===== src/rtl/fetch_sequencer.sv =====
`default_nettype none
// ----------------------------------------------------------------------------
// fetch_sequencer : MiniRISC multi-cycle fetch / PC sequencer (FETCH-WAIT-EXEC)
// Optional single-step PAUSE state enabled by defining FETCH_STEP_EN.
// Revision: 1.0
// ----------------------------------------------------------------------------
module fetch_sequencer #(
  parameter int              PC_W     = 5,
  parameter int              INSTR_W  = 8,
  parameter logic [PC_W-1:0] RESET_PC = '0
) (
  input  logic               i_Clk,
  input  logic               i_Rst,
  input  logic               i_Run,
`ifdef FETCH_STEP_EN
  input  logic               i_Step,
`endif
  output logic [PC_W-1:0]    o_IMem_Addr,
  output logic               o_IMem_Rd,
  input  logic [INSTR_W-1:0] i_IMem_Data,
  output logic [2:0]         o_Op,
  output logic [1:0]         o_Rdst,
  output logic [2:0]         o_Rsrc_Imm,
  output logic               o_Exec,
  input  logic               i_PCSelect,
  input  logic [PC_W-1:0]    i_PCAddr,
  input  logic               i_Halt,
  output logic [PC_W-1:0]    o_PC,
  output logic               o_Halted
);

`ifdef FETCH_STEP_EN
  typedef enum logic [2:0] {
    S_IDLE   = 3'd0,
    S_FETCH  = 3'd1,
    S_WAIT   = 3'd2,
    S_EXEC   = 3'd3,
    S_HALTED = 3'd4,
    S_PAUSE  = 3'd5
  } state_t;
`else
  typedef enum logic [2:0] {
    S_IDLE   = 3'd0,
    S_FETCH  = 3'd1,
    S_WAIT   = 3'd2,
    S_EXEC   = 3'd3,
    S_HALTED = 3'd4
  } state_t;
`endif

  state_t             state, state_next;
  logic [PC_W-1:0]    pc, pc_next, pc_inc;
  logic [INSTR_W-1:0] ir;
  logic               ir_load;

  assign pc_inc = pc + {{(PC_W-1){1'b0}}, 1'b1};

  always_ff @(posedge i_Clk) begin
    if (i_Rst) begin
      state <= S_IDLE;
      pc    <= RESET_PC;
      ir    <= '0;
    end else begin
      state <= state_next;
      pc    <= pc_next;
      if (ir_load) begin
        ir <= i_IMem_Data;
      end
    end
  end

  always_comb begin
    state_next = state;
    pc_next    = pc;
    ir_load    = 1'b0;
    case (state)
      S_IDLE: begin
        if (i_Run) state_next = S_FETCH;
      end
      S_FETCH: state_next = S_WAIT;
      S_WAIT: begin
        ir_load    = 1'b1;
        state_next = S_EXEC;
      end
      S_EXEC: begin
        // Halt wins over a jump and leaves PC on the HALT instruction.
        if (i_Halt) begin
          state_next = S_HALTED;
        end else begin
          pc_next = i_PCSelect ? i_PCAddr : pc_inc;
`ifdef FETCH_STEP_EN
          state_next = S_PAUSE;
`else
          state_next = S_FETCH;
`endif
        end
      end
      S_HALTED: begin
        if (i_Run) begin
          pc_next    = pc_inc;
          state_next = S_FETCH;
        end
      end
`ifdef FETCH_STEP_EN
      S_PAUSE: begin
        if (i_Step) state_next = S_FETCH;
      end
`endif
      default: state_next = S_IDLE;
    endcase
  end

  assign o_IMem_Addr = pc;
  assign o_PC        = pc;
  assign o_IMem_Rd   = (state == S_FETCH);
  assign o_Exec      = (state == S_EXEC);
  assign o_Halted    = (state == S_HALTED);
  assign o_Op        = ir[7:5];
  assign o_Rdst      = ir[4:3];
  assign o_Rsrc_Imm  = ir[2:0];

endmodule
`default_nettype wire


===== config.mk =====
export PLATFORM = ihp-sg13g2
export DESIGN_NAME = fetch_sequencer
export DESIGN_NICKNAME = d
export VERILOG_FILES = /design/src/rtl/fetch_sequencer.sv
export SDC_FILE = /design/constraint.sdc
export NUM_CORES = 1
export LEC_CHECK = 0
export ABC_AREA = 1
export BUFFER_PORTS_ARGS = -buffer_cell sg13g2_buf_2
export CELL_PAD_IN_SITES_DETAIL_PLACEMENT = 0
export CELL_PAD_IN_SITES_GLOBAL_PLACEMENT = 1
export CORE_UTILIZATION = 33
export CTS_CLUSTER_DIAMETER = 80
export CTS_CLUSTER_SIZE = 5
export DETAILED_ROUTE_END_ITERATION = 12
export PLACE_DENSITY = 0.8
export SETUP_SLACK_MARGIN = 0.5
export SLEW_MARGIN = 20
export SYNTH_ARGS = -nofsm -noshare
export SYNTH_HDL_FRONTEND = slang
export SYNTH_SLANG_ARGS = --single-unit

===== constraint.sdc =====
create_clock -name i_Clk -period 0.95 [get_ports i_Clk]
set_clock_uncertainty 0.2 [all_clocks]
set_input_delay 0.1425 -clock i_Clk [delete_from_list [all_inputs] [get_ports i_Clk]]
set_output_delay 0.1425 -clock i_Clk [all_outputs]
set_load 0.02 [all_outputs]

-- After elaboration in Yosys (flattened, before gate mapping)
Index checks and enable logic that the tools add are counted.
- register bits after elaboration: 16
- input port bits: 18
- output and inout port bits: 21
- logic and storage cells: 23
- $add $sub $neg: 1
- equality and inequality tests: 7
- muxes and demuxes: 8
- reduce and logical (&&, ||, !) cells: 4
- operator list (kind ; number):
    $mux 5 ; 3
    $pmux 3 s4 ; 1
    $pmux 5 s2 ; 1
    $eq 3x2->1 const B ; 2
    $mux 3 ; 2
    $add 5x1->5 const B ; 1
    $ne 2x2->1 const B ; 2
    $eq 3x1->1 const B ; 1
    $eq 3x3->1 const B ; 1
    $logic_not 3->1 ; 1
    $reduce_and 3->1 ; 1
    $ne 2x1->1 const B ; 1
    $reduce_bool 2->1 ; 1
    $reduce_or 2->1 ; 1
    $mux 1 ; 1

-- Longest topological paths before layout
Gate-level depths: netlist of run 1.
- word-level depth: 4
- gate-level depth with buffers: 9
- mapped depth without buffers: 9

-- Worst setup path after synthesis of run 1
No wires, ideal clock.
- path kind: register to register
- from: reg state[2]
- to: reg pc[1] (netlist: o_IMem_Addr[1])
- setup time: 121 ps
- arrival time: 747 ps
- required time: 629 ps
- slack: -118 ps
- cell stages (with the launch flop): 7
- path buffers: 0
- period minus slack after synthesis: 1068 ps
- cell sequence: dfrbpq_1 -> inv_1 -> nor3_2 -> nor2b_2 -> o21ai_1 -> nand2_1 -> a21oi_2
- longest elaborated chain between the ends: 3
- elaborated cells between the ends (all ways): 7
- those cells by class: 4 x eq/ne; 1 x mux; 2 x reduce/logical
- ends and longest elaborated chain (item ; line ; text):
    from (decl) ; 51 ; state_t state, state_next;
    from (signal assigned) ; 64 ; state <= state_next;
    $eq 3x3->1 (*) ; - ;
    net o_Halted ; 29 ; output logic o_Halted
    $ne 2x2->1 (no source line) or $reduce_bool 2->1 (tied branches) ; - ;
    $reduce_and 3->1 (no source line) ; - ;
    to (signal assigned) ; 65 ; pc <= pc_next;
    to (decl) ; 52 ; logic [PC_W-1:0] pc, pc_next, pc_inc;
The timed path passes the listed nets; every way through them passes the cells marked *.
A chain may end at the register's enable or synchronous reset.

-- Final worst setup path of run 1
- from: reg state[0]
- to: out o_Exec
- longest elaborated chain between the ends: 1
- ends and longest elaborated chain (item ; line ; text):
    $eq 3x2->1 ; 116 ; assign o_Exec = (state == S_EXEC);
    to (decl) ; 24 ; output logic o_Exec,
Every way passes these cells.

==> results of run 1 <==
worst register-to-register path, stage by stage, from the launching register on:
cell      delay, ns
dfrbpq_2       0.21
inv_4          0.04
buf_8          0.07
buf_1          0.07
nand2_2        0.08
buf_8          0.11
o21ai_1        0.12
a21oi_2        0.05
cell usage in the layout, fill, tap and decap left out:
master,n
a21oi_1,8
a21oi_2,8
buf_1,30
buf_16,6
buf_2,26
buf_4,5
buf_8,22
dfrbpq_2,16
inv_1,12
inv_2,1
inv_4,3
inv_8,1
nand2_1,12
nand2_2,6
nand2b_1,1
nand3_1,3
nor2_1,1
nor2_2,9
nor2b_1,1
nor2b_2,3
nor3_1,1
nor3_2,4
o21ai_1,11
tiehi,16
xnor2_1,2
registers in the layout (all words and copies together), names as in the netlist:
signal	count
ir	8
o_IMem_Addr	5
state	3
metrics by stage:
stage,cells,TNS (ns),hold slack (ns),setup slack (ns),area [sq um]
finish,208,-1.729,-0.06749,-0.1298,3103
global route,208,-2.811,-0.05777,-0.1859,3103
CTS,204,-1.644,-0.06987,-0.1368,3014
detailed placement,180,-0.6210,0.08172,-0.08328,2263
global placement,180,-0.3683,0.07951,-0.04570,2263
floorplan,126,-0.3461,-0.007659,-0.09172,1882
final cells by class:
class,count,area (sq um)
fillers,253,1633
repair buffers,84,1245
flip-flops and latches,16,812.9
multi-input cells,70,733.0
inverters,17,123.4
tie cells,16,116.1
clock buffers,5,72.58
kinds of logic after synthesis:
| kind of cell | Yosys count | share of synthesized area |
|---|---|---|
| and+or+nand+nor | 41 | 0.2323 |
| DFF | 16 | 0.4848 |
| AOI/OAI and AO/OA | 27 | 0.1549 |
| xor gates and xnor gates | 2 | 0.01796 |
| other | 1 | 0.004489 |
| buffers and inverters | 24 | 0.1055 |
worst max path at each step:
stage / to / cells past startpoint / from / slack [ns]
finish: o_Exec / 6 / state[0] / -0.13
global route: o_Exec / 6 / state[0] / -0.19
CTS: o_IMem_Rd / 4 / state[0] / -0.14
detailed placement: o_IMem_Addr[3] / 9 / state[0] / -0.08
global placement: o_IMem_Addr[1] / 6 / state[2] / -0.05
floorplan: o_IMem_Addr[1] / 6 / state[2] / -0.09
report_power, final:
part | internal [mW] | switching (mW)
registers | 1.02 | 0.0494
logic | 0.333 | 0.234
clock network | 0.193 | 0.161
total | 1.55 | 0.445
metal layers:
layer   track usage  wire (um)  vias to the layer above
Metal5            0          0                        -
Metal4            0         50                        0
Metal3      0.07582       1587                       12
Metal2       0.1698       2597                      386
Metal1            -          -                      545
what timing repair did:
item | 4_1_cts | 5_1_grt
setup buffers | 19 | 4
endpoints found under the setup margin | 37 | 37
pin swaps | 12 | 7
endpoints found under the hold margin | 10 | 8
resized for setup | 47 | 8
==> impl_metrics.env, run 1 <==
export IMPL_period_needed_ns=1.080
export IMPL_n_antenna_cell=0
export IMPL_clock_fmax_mhz=926.1
export IMPL_synth_seq_cells=16
export IMPL_holdPathStages=3
export IMPL_die_h_um=105.0
export IMPL_report_final_slew_viol_count=0
export IMPL_power_mw=1.995
export IMPL_dp_hpwl_mm=2.926
export IMPL_cts_buffers=5
export IMPL_clock_path_buffers=2
export IMPL_yosysUniqueCellTypes=20
export IMPL_clkTransAtPathRegs_ns=0.04
export IMPL_netlist_area_sq_mm=0.001617
export IMPL_worstSetupPathType="register to output pin"
export IMPL_worstPathRequired_ns=0.61
export IMPL_holdWs_ns=-0.06749
export IMPL_core_sq_mm=0.004736
export IMPL_ant_nets=0
export IMPL_io_pin_count=39
export IMPL_place_gp_congestion=0.5038
export IMPL_synthCells=111
export IMPL_cp_slowest_stage_delay_ns=0.22
export IMPL_finalNetCount=228
export IMPL_hold_start="i_PCAddr[0]"
export IMPL_power_density_mw_per_mm2=643.1
export IMPL_worstPathCellList="inv_4, nor2_2, nand2_2, buf_2, inv_4, buf_8"
export IMPL_drt_initial_drc_count=51
export IMPL_power_leakage_nw=134.5
export IMPL_yosysTopAreaCellShare=0.4848
export IMPL_synth_most_common_cell="dfrbpq_1"
export IMPL_ys_top_cells_by_count="dfrbpq_1, a21oi_1, inv_1"
export IMPL_yosysTopAreaCell="dfrbpq_1"
export IMPL_grt_pass1_wl_mm=6.717
export IMPL_rows=18
export IMPL_fin_crit_sh=1.137
export IMPL_cp_max_fo=4
export IMPL_r2r_cells=7
export IMPL_arrival_ns=0.74
export IMPL_drv_fanout=0
export IMPL_status="finished, violations left"
export IMPL_h_tree_depth=2
export IMPL_antenna_found_initial=0
export IMPL_clock_sinks=16
export IMPL_cts_tree="done"
export IMPL_yosysWarnings=1
export IMPL_dieArea_sq_mm=0.01102
export IMPL_reg2reg_slack_ns=-0.12
export IMPL_yosys_top_cells_area="dfrbpq_1, a21oi_1, nand2_1"
export IMPL_worst_pin_slew_ns=0.1562
export IMPL_drv_cap=0
export IMPL_wl_per_cell_um=20.36
export IMPL_layout_drive_gt1_share=0.5288
export IMPL_crit_family="buffers and inverters"
export IMPL_syn_area_per_cell_sq_um=14.56
export IMPL_via_per_inst=4.534
export IMPL_cp_slowest_cell="dfrbpq_2"
export IMPL_first_global_vias=1009
export IMPL_regToRegEndpoint="ir[2]"
export IMPL_finalSetupViolCount=19
export IMPL_cp_start_kind="register"
export IMPL_post_route_util=0.6552
export IMPL_wl_mm=4.235
export IMPL_start_util=0.3414
export IMPL_grt_ovfl_total=0
export IMPL_grt_max_degree=9
export IMPL_taps=0
export IMPL_gr_usage_all_layers=0.05829
export IMPL_ir_drop_uv=7716
export IMPL_hp_class="primary input to register"
export IMPL_drtPass1Iterations=4
export IMPL_crit_top_cell="inv_4"
export IMPL_die_x_um=105.0
export IMPL_hold_path_end="o_IMem_Addr[0]"
export IMPL_drc=0
export IMPL_violations="hold timing, setup timing"
export IMPL_synth_main_ff_cell="dfrbpq_1"
export IMPL_rr_startpoint="state[0]"
export IMPL_cts_root_buf="buf_4"
export IMPL_cp_num_buf_inv=4
export IMPL_hold_viol_final=9
export IMPL_worst_slack_ns=-0.1298
export IMPL_rsz0062_at_grt="true"
export IMPL_end_kind="output pin"
export IMPL_area_growth_pct=91.92
export IMPL_num_vias=943
export IMPL_slew_limit_headroom=0.9377
export IMPL_clk_latency_ns=0.18
export IMPL_io_buffers=38
export IMPL_seq_area_frac_synth=0.4848
No activity file was read; power rests on OpenSTA's default activity.
==> inputs of run 2 (changes only) <==
--- a/config.mk
+++ b/config.mk
@@ -5,11 +5,10 @@
 export SDC_FILE = /design/constraint.sdc
 export NUM_CORES = 1
 export LEC_CHECK = 0
-export ABC_AREA = 1
 export BUFFER_PORTS_ARGS = -buffer_cell sg13g2_buf_2
-export CELL_PAD_IN_SITES_DETAIL_PLACEMENT = 0
-export CELL_PAD_IN_SITES_GLOBAL_PLACEMENT = 1
-export CORE_UTILIZATION = 33
+export CELL_PAD_IN_SITES_DETAIL_PLACEMENT = 1
+export CELL_PAD_IN_SITES_GLOBAL_PLACEMENT = 2
+export CORE_UTILIZATION = 26
 export CTS_CLUSTER_DIAMETER = 80
 export CTS_CLUSTER_SIZE = 5
 export DETAILED_ROUTE_END_ITERATION = 12
==> impl_metrics.env, run 2 <==
export IMPL_cts_buffers=5
export IMPL_area_growth_pct=107.5
export IMPL_drtPass1Iterations=4
export IMPL_regToRegEndpoint="o_IMem_Addr[2]"
export IMPL_dp_cells=177
export IMPL_slew_limit_headroom=0.9386
export IMPL_die_h_um=112.0
export IMPL_period_needed_ns=1.158
export IMPL_taps=0
export IMPL_drt_initial_drc_count=49
export IMPL_cp_start_kind="register"
export IMPL_dp_hpwl_mm=3.342
export IMPL_layout_commonest_cell="buf_2"
export IMPL_synthCells=106
export IMPL_die_x_um=112.0
export IMPL_violations="hold timing, setup timing"
export IMPL_n_antenna_cell=0
export IMPL_crit_top_cell="buf_8"
export IMPL_cts_root_buf="buf_4"
export IMPL_metal3_wirelength_mm=1.636
export IMPL_layout_common_cells="buf_2, buf_8, buf_1, dfrbpq_2, tiehi"
export IMPL_io_buffers=38
export IMPL_status="finished, violations left"
export IMPL_grt_ovfl_total=0
export IMPL_reg2reg_slack_ns=-0.20
export IMPL_finalNetCount=220
export IMPL_fin_crit_sh=1.219
export IMPL_cp_max_fo=3
export IMPL_cp_slowest_cell="dfrbpq_2"
export IMPL_clock_fmax_mhz=863.9
export IMPL_start_util=0.2810
export IMPL_dieArea_sq_mm=0.01254
export IMPL_synth_most_common_cell="nand2_1"
export IMPL_worst_slack_ns=-0.2076
export IMPL_syn_area_per_cell_sq_um=14.53
export IMPL_worstPathRequired_ns=0.61
export IMPL_yosysWarnings=1
export IMPL_clock_path_buffers=2
export IMPL_dpl_worst_slack_ns=-0.2048
export IMPL_clk_latency_ns=0.18
export IMPL_arrival_ns=0.82
export IMPL_fill_cells=355
export IMPL_wl_metal2_mm=2.999
export IMPL_ir_drop_uv=3911
export IMPL_core_sq_mm=0.005481
export IMPL_holdWs_ns=-0.07562
export IMPL_yosysTopAreaCellShare=0.5089
export IMPL_crit_family="buffers and inverters"
export IMPL_gr_usage_all_layers=0.05296
export IMPL_ant_nets=0
export IMPL_clkTransAtPathRegs_ns=0.04
export IMPL_drv_cap=0
export IMPL_yosysTopAreaCell="dfrbpq_1"
export IMPL_holdPathStages=3
export IMPL_drc=0
export IMPL_wl_per_cell_um=23.96
export IMPL_hold_viol_final=12
export IMPL_cp_num_buf_inv=4
export IMPL_largest_register_ffs=8
export IMPL_place_area_sq_mm=0.002221
export IMPL_synth_seq_cells=16
export IMPL_grt_pass1_wl_mm=7.214
export IMPL_fin_cells=201
export IMPL_antenna_found_initial=0
export IMPL_dr_wl_metal4_um=179
export IMPL_yosysUniqueCellTypes=20
export IMPL_layout_drive_gt1_share=0.5423
export IMPL_endpoint="o_IMem_Rd"
export IMPL_cp_slowest_stage_delay_ns=0.19
export IMPL_ys_top_cells_by_count="nand2_1, dfrbpq_1, a21oi_1"
export IMPL_clock_sinks=16
export IMPL_power_leakage_nw=163.7
export IMPL_rr_startpoint="state[1]"
export IMPL_wl_mm=4.816
export IMPL_io_pin_count=39
export IMPL_end_kind="output pin"
export IMPL_rows=19
export IMPL_num_vias=1010
export IMPL_seq_area_frac_synth=0.5089
export IMPL_report_final_slew_viol_count=0
export IMPL_hp_class="primary input to register"
export IMPL_netlist_area_sq_mm=0.001540
export IMPL_drv_fanout=0
export IMPL_power_density_mw_per_mm2=628.6
export IMPL_place_gp_congestion=0.5043
export IMPL_finalSetupViolCount=20
export IMPL_cts_tree="done"
export IMPL_yosys_top_cells_area="dfrbpq_1, nand2_1, a21oi_1"
export IMPL_first_global_vias=1074
export IMPL_grt_max_degree=9
export IMPL_largest_register="ir"
export IMPL_synth_main_ff_cell="dfrbpq_1"
export IMPL_worstPathCellList="buf_1, buf_8, buf_8, nor3_2, buf_2"
export IMPL_rsz0062_at_grt="true"
export IMPL_worst_pin_slew_ns=0.1540
export IMPL_r2r_cells=7
export IMPL_crit_start="state[1]"
export IMPL_worstSetupPathType="register to output pin"
export IMPL_fin_area_sq_mm=0.003197
export IMPL_h_tree_depth=2
export IMPL_via_per_inst=5.025
export IMPL_path_depth=5
run 2: power by group:
| part | internal (mW) | switching (mW) | total (mW) |
|---|---|---|---|
| combinational | 0.342 | 0.259 | 0.601 |
| sequential | 1.01 | 0.0303 | 1.04 |
| clock | 0.205 | 0.166 | 0.370 |
run 2: how the worst min path moves through the flow:
stage | slack (ns) | endpoint | startpoint
floorplan | -0.005 | ir[5] | i_Rst
global placement | 0.09 | ir[7] | ir[7]
detailed placement | 0.09 | ir[7] | ir[7]
CTS | -0.08 | ir[0] | i_IMem_Data[0]
global route | -0.08 | ir[0] | i_IMem_Data[0]
finish | -0.08 | ir[0] | i_IMem_Data[0]
run 2: timing repair:
item                                   CTS  global route
pin swaps                               11            10
setup buffers                           13             5
setup endpoints to repair               37            37
gates resized for setup                 57            14
endpoints found under the hold margin   12            12
run 2: per-layer routing:
layer	GRT usage	part of all wire
Metal3	0.06899	0.34
Metal2	0.1537	0.62
Metal5	0	0
Metal4	0	0.037
run 2: final cells by class:
type,count,area [sq um],area share
inverters,6,36.29,0.01135
repair buffers,82,1397,0.4370
clock buffers,6,79.83,0.02497
multi-input cells,75,754.8,0.2361
flip-flops and latches,16,812.9,0.2543
tie cells,16,116.1,0.03632
run 2: cells by family (layout without fill, tap and decap cells):
| group | after synthesis | in the layout | share of synthesized area |
|---|---|---|---|
| xor+xnor | 1 | 1 | 0.009423 |
| flops | 16 | 16 | 0.5089 |
| simple gates | 47 | 47 | 0.2521 |
| other cells | 1 | 16 | 0.004712 |
| compound gates | 27 | 27 | 0.1649 |
| buf+inv | 14 | 94 | 0.06007 |
run 2: worst min-delay path, stage by stage:
cell     delay [ns]
buf_2          0.06
nand2_2        0.03
a21oi_2        0.04
run 2: stage by stage:
stage,setup TNS (ns),util,power (mW)
global placement,-1.283,0.4052,1.380
finish,-2.876,0.5833,2.010
floorplan,-0.7982,-,1.242
detailed placement,-1.817,0.4052,1.396
global route,-4.264,0.5833,2.101
CTS,-2.559,0.5561,1.943
==> inputs of run 3 (changes only) <==
--- a/config.mk
+++ b/config.mk
@@ -6,13 +6,13 @@
 export NUM_CORES = 1
 export LEC_CHECK = 0
 export BUFFER_PORTS_ARGS = -buffer_cell sg13g2_buf_2
-export CELL_PAD_IN_SITES_DETAIL_PLACEMENT = 1
-export CELL_PAD_IN_SITES_GLOBAL_PLACEMENT = 2
-export CORE_UTILIZATION = 26
+export CORE_AREA = 18 18 81 84
 export CTS_CLUSTER_DIAMETER = 80
 export CTS_CLUSTER_SIZE = 5
 export DETAILED_ROUTE_END_ITERATION = 12
-export PLACE_DENSITY = 0.8
+export DIE_AREA = 0 0 99 102
+export PLACE_DENSITY = 0.74
+export RECOVER_POWER = 50
 export SETUP_SLACK_MARGIN = 0.5
 export SLEW_MARGIN = 20
 export SYNTH_ARGS = -nofsm -noshare
==> impl_metrics.env, run 3 (synthesized netlist as in run 2, its figures left out) <==
export IMPL_drv_fanout=0
export IMPL_h_tree_depth=2
export IMPL_worstPathRequired_ns=0.83
export IMPL_power_leakage_nw=98.28
export IMPL_final_setup_tns_ns=-2.950
export IMPL_clkTransAtPathRegs_ns=0.06
export IMPL_gr_usage_all_layers=0.06216
export IMPL_first_global_vias=1002
export IMPL_cp_start_kind="register"
export IMPL_io_pin_count=39
export IMPL_worst_slack_ns=-0.2168
export IMPL_period_needed_ns=1.167
export IMPL_cp_slowest_stage_delay_ns=0.21
export IMPL_fin_area_sq_mm=0.003005
export IMPL_place_gp_congestion=0.5048
export IMPL_area_growth_pct=95.05
export IMPL_hp_class="primary input to register"
export IMPL_ant_nets=0
export IMPL_power_mw=1.845
export IMPL_core_sq_mm=0.004010
export IMPL_grt_max_degree=9
export IMPL_cp_max_fo=4
export IMPL_metal3_wirelength_mm=1.762
export IMPL_violations="hold timing, setup timing"
export IMPL_antenna_found_initial=0
export IMPL_ir_drop_uv=8979
export IMPL_dr_wl_metal4_um=68
export IMPL_report_final_slew_viol_count=0
export IMPL_grt_pass1_wl_mm=6.724
export IMPL_die_h_um=102
export IMPL_worstSetupPathType="register to register"
export IMPL_io_buffers=38
export IMPL_power_density_mw_per_mm2=614.1
export IMPL_largest_register="ir"
export IMPL_worst_pin_slew_ns=0.1316
export IMPL_drtPass1Iterations=4
export IMPL_layout_common_cells="buf_1, buf_2, buf_8, tiehi"
export IMPL_rows=17
export IMPL_routed_top_layer="Metal5"
export IMPL_wl_metal2_mm=2.198
export IMPL_die_x_um=99
export IMPL_dp_hpwl_mm=2.940
export IMPL_cts_root_buf="buf_2"
export IMPL_end_kind="register"
export IMPL_slew_limit_headroom=0.9475
export IMPL_taps=0
export IMPL_n_antenna_cell=0
export IMPL_largest_register_ffs=8
export IMPL_drt_initial_drc_count=53
export IMPL_cts_buffers=5
export IMPL_dieArea_sq_mm=0.01010
export IMPL_cts_tree="done"
export IMPL_crit_top_cell="o21ai_1"
export IMPL_clock_path_buffers=2
export IMPL_drc=0
export IMPL_start_util=0.3842
export IMPL_num_vias=972
export IMPL_finalNetCount=218
export IMPL_rsz0062_at_grt="true"
export IMPL_hold_viol_final=9
export IMPL_drv_cap=0
export IMPL_clk_latency_ns=0.19
export IMPL_wl_per_cell_um=20.28
export IMPL_place_area_sq_mm=0.002168
export IMPL_finalSetupViolCount=18
export IMPL_layout_drive_gt1_share=0.4573
export IMPL_holdWs_ns=-0.07938
export IMPL_layout_commonest_cell="buf_1"
export IMPL_clock_fmax_mhz=857.1
export IMPL_via_per_inst=4.884
export IMPL_arrival_ns=1.04
export IMPL_clock_sinks=16
export IMPL_wl_mm=4.036
export IMPL_fin_crit_sh=1.228
export IMPL_grt_ovfl_total=0
export IMPL_cp_slowest_cell="dfrbpq_2"
export IMPL_worstPathCellList="nor2b_2, nand2_2, o21ai_1, buf_2, buf_1, o21ai_1, a21oi_1"
export IMPL_status="finished, violations left"
==> run 3: cell count changes in the layout (fill, tap and decap cells not counted), moves of 2 or more <==
cell / previous run / this run
buf_1: 20 / 29
buf_4: 6 / 0
dfrbpq_1: 0 / 4
dfrbpq_2: 16 / 12
a21oi_1: 5 / 8
a21oi_2: 9 / 6
buf_16: 10 / 7
buf_2: 30 / 28
==> run 3: cell type report <==
| cell class | count | area, sq um |
|---|---|---|
| tie | 16 | 116.1 |
| fill | 179 | 1005 |
| multi-input combinational | 75 | 734.8 |
| timing repair buffer | 80 | 1248 |
| clock buffer | 6 | 52.62 |
| sequential | 16 | 805.6 |
| inverter | 6 | 47.17 |
==> run 3: stage by stage <==
stage	utilization	setup WS, ns	hold slack (ns)	cells
global route	0.7493	-0.3006	-0.1069	199
floorplan	-	-0.1806	-0.004821	121
detailed placement	0.5407	-0.1700	0.09232	172
CTS	0.7380	-0.1872	-0.08843	192
finish	0.7493	-0.2168	-0.07938	199
global placement	0.5407	-0.1236	0.08849	172
==> run 3: per-layer routing <==
metal | vias to the layer above | track usage
Metal2 | 421 | 0.1660
Metal1 | 533 | -
Metal4 | 3 | 0
Metal5 | - | 0
Metal3 | 15 | 0.09030
==> run 3: path summary, 6_finish.rpt <==
check	cells after the start	endpoint	startpoint	slack (ns)
setup reg to reg	7	o_IMem_Addr[3]	state[1]	-0.22
hold reg to reg	2	ir[3]	ir[3]	0.13
hold / removal	3	ir[3]	i_IMem_Data[3]	-0.08
setup / recovery	7	o_IMem_Addr[3]	state[1]	-0.22
==> run 3: timing repair <==
action	in CTS	in global routing
endpoints found under the setup margin	37	37
pin swaps	9	7
cloned	0	0
setup buffers	14	7
gates resized for setup	57	1
hold endpoints to repair	9	9
==> run 3: report_power, final <==
group          internal [mW]  switching, mW
logic                  0.309          0.230
registers               1.00         0.0337
clock network          0.116          0.155
total                   1.43          0.419
==> run 3: critical path, delay by kind of cell (launching register included) <==
family / cells / cell delay, ns
AOI/OAI and AO/OA: 3 / 0.25
DFF: 1 / 0.21
buffers and inverters: 2 / 0.20
and+or+nand+nor: 2 / 0.19
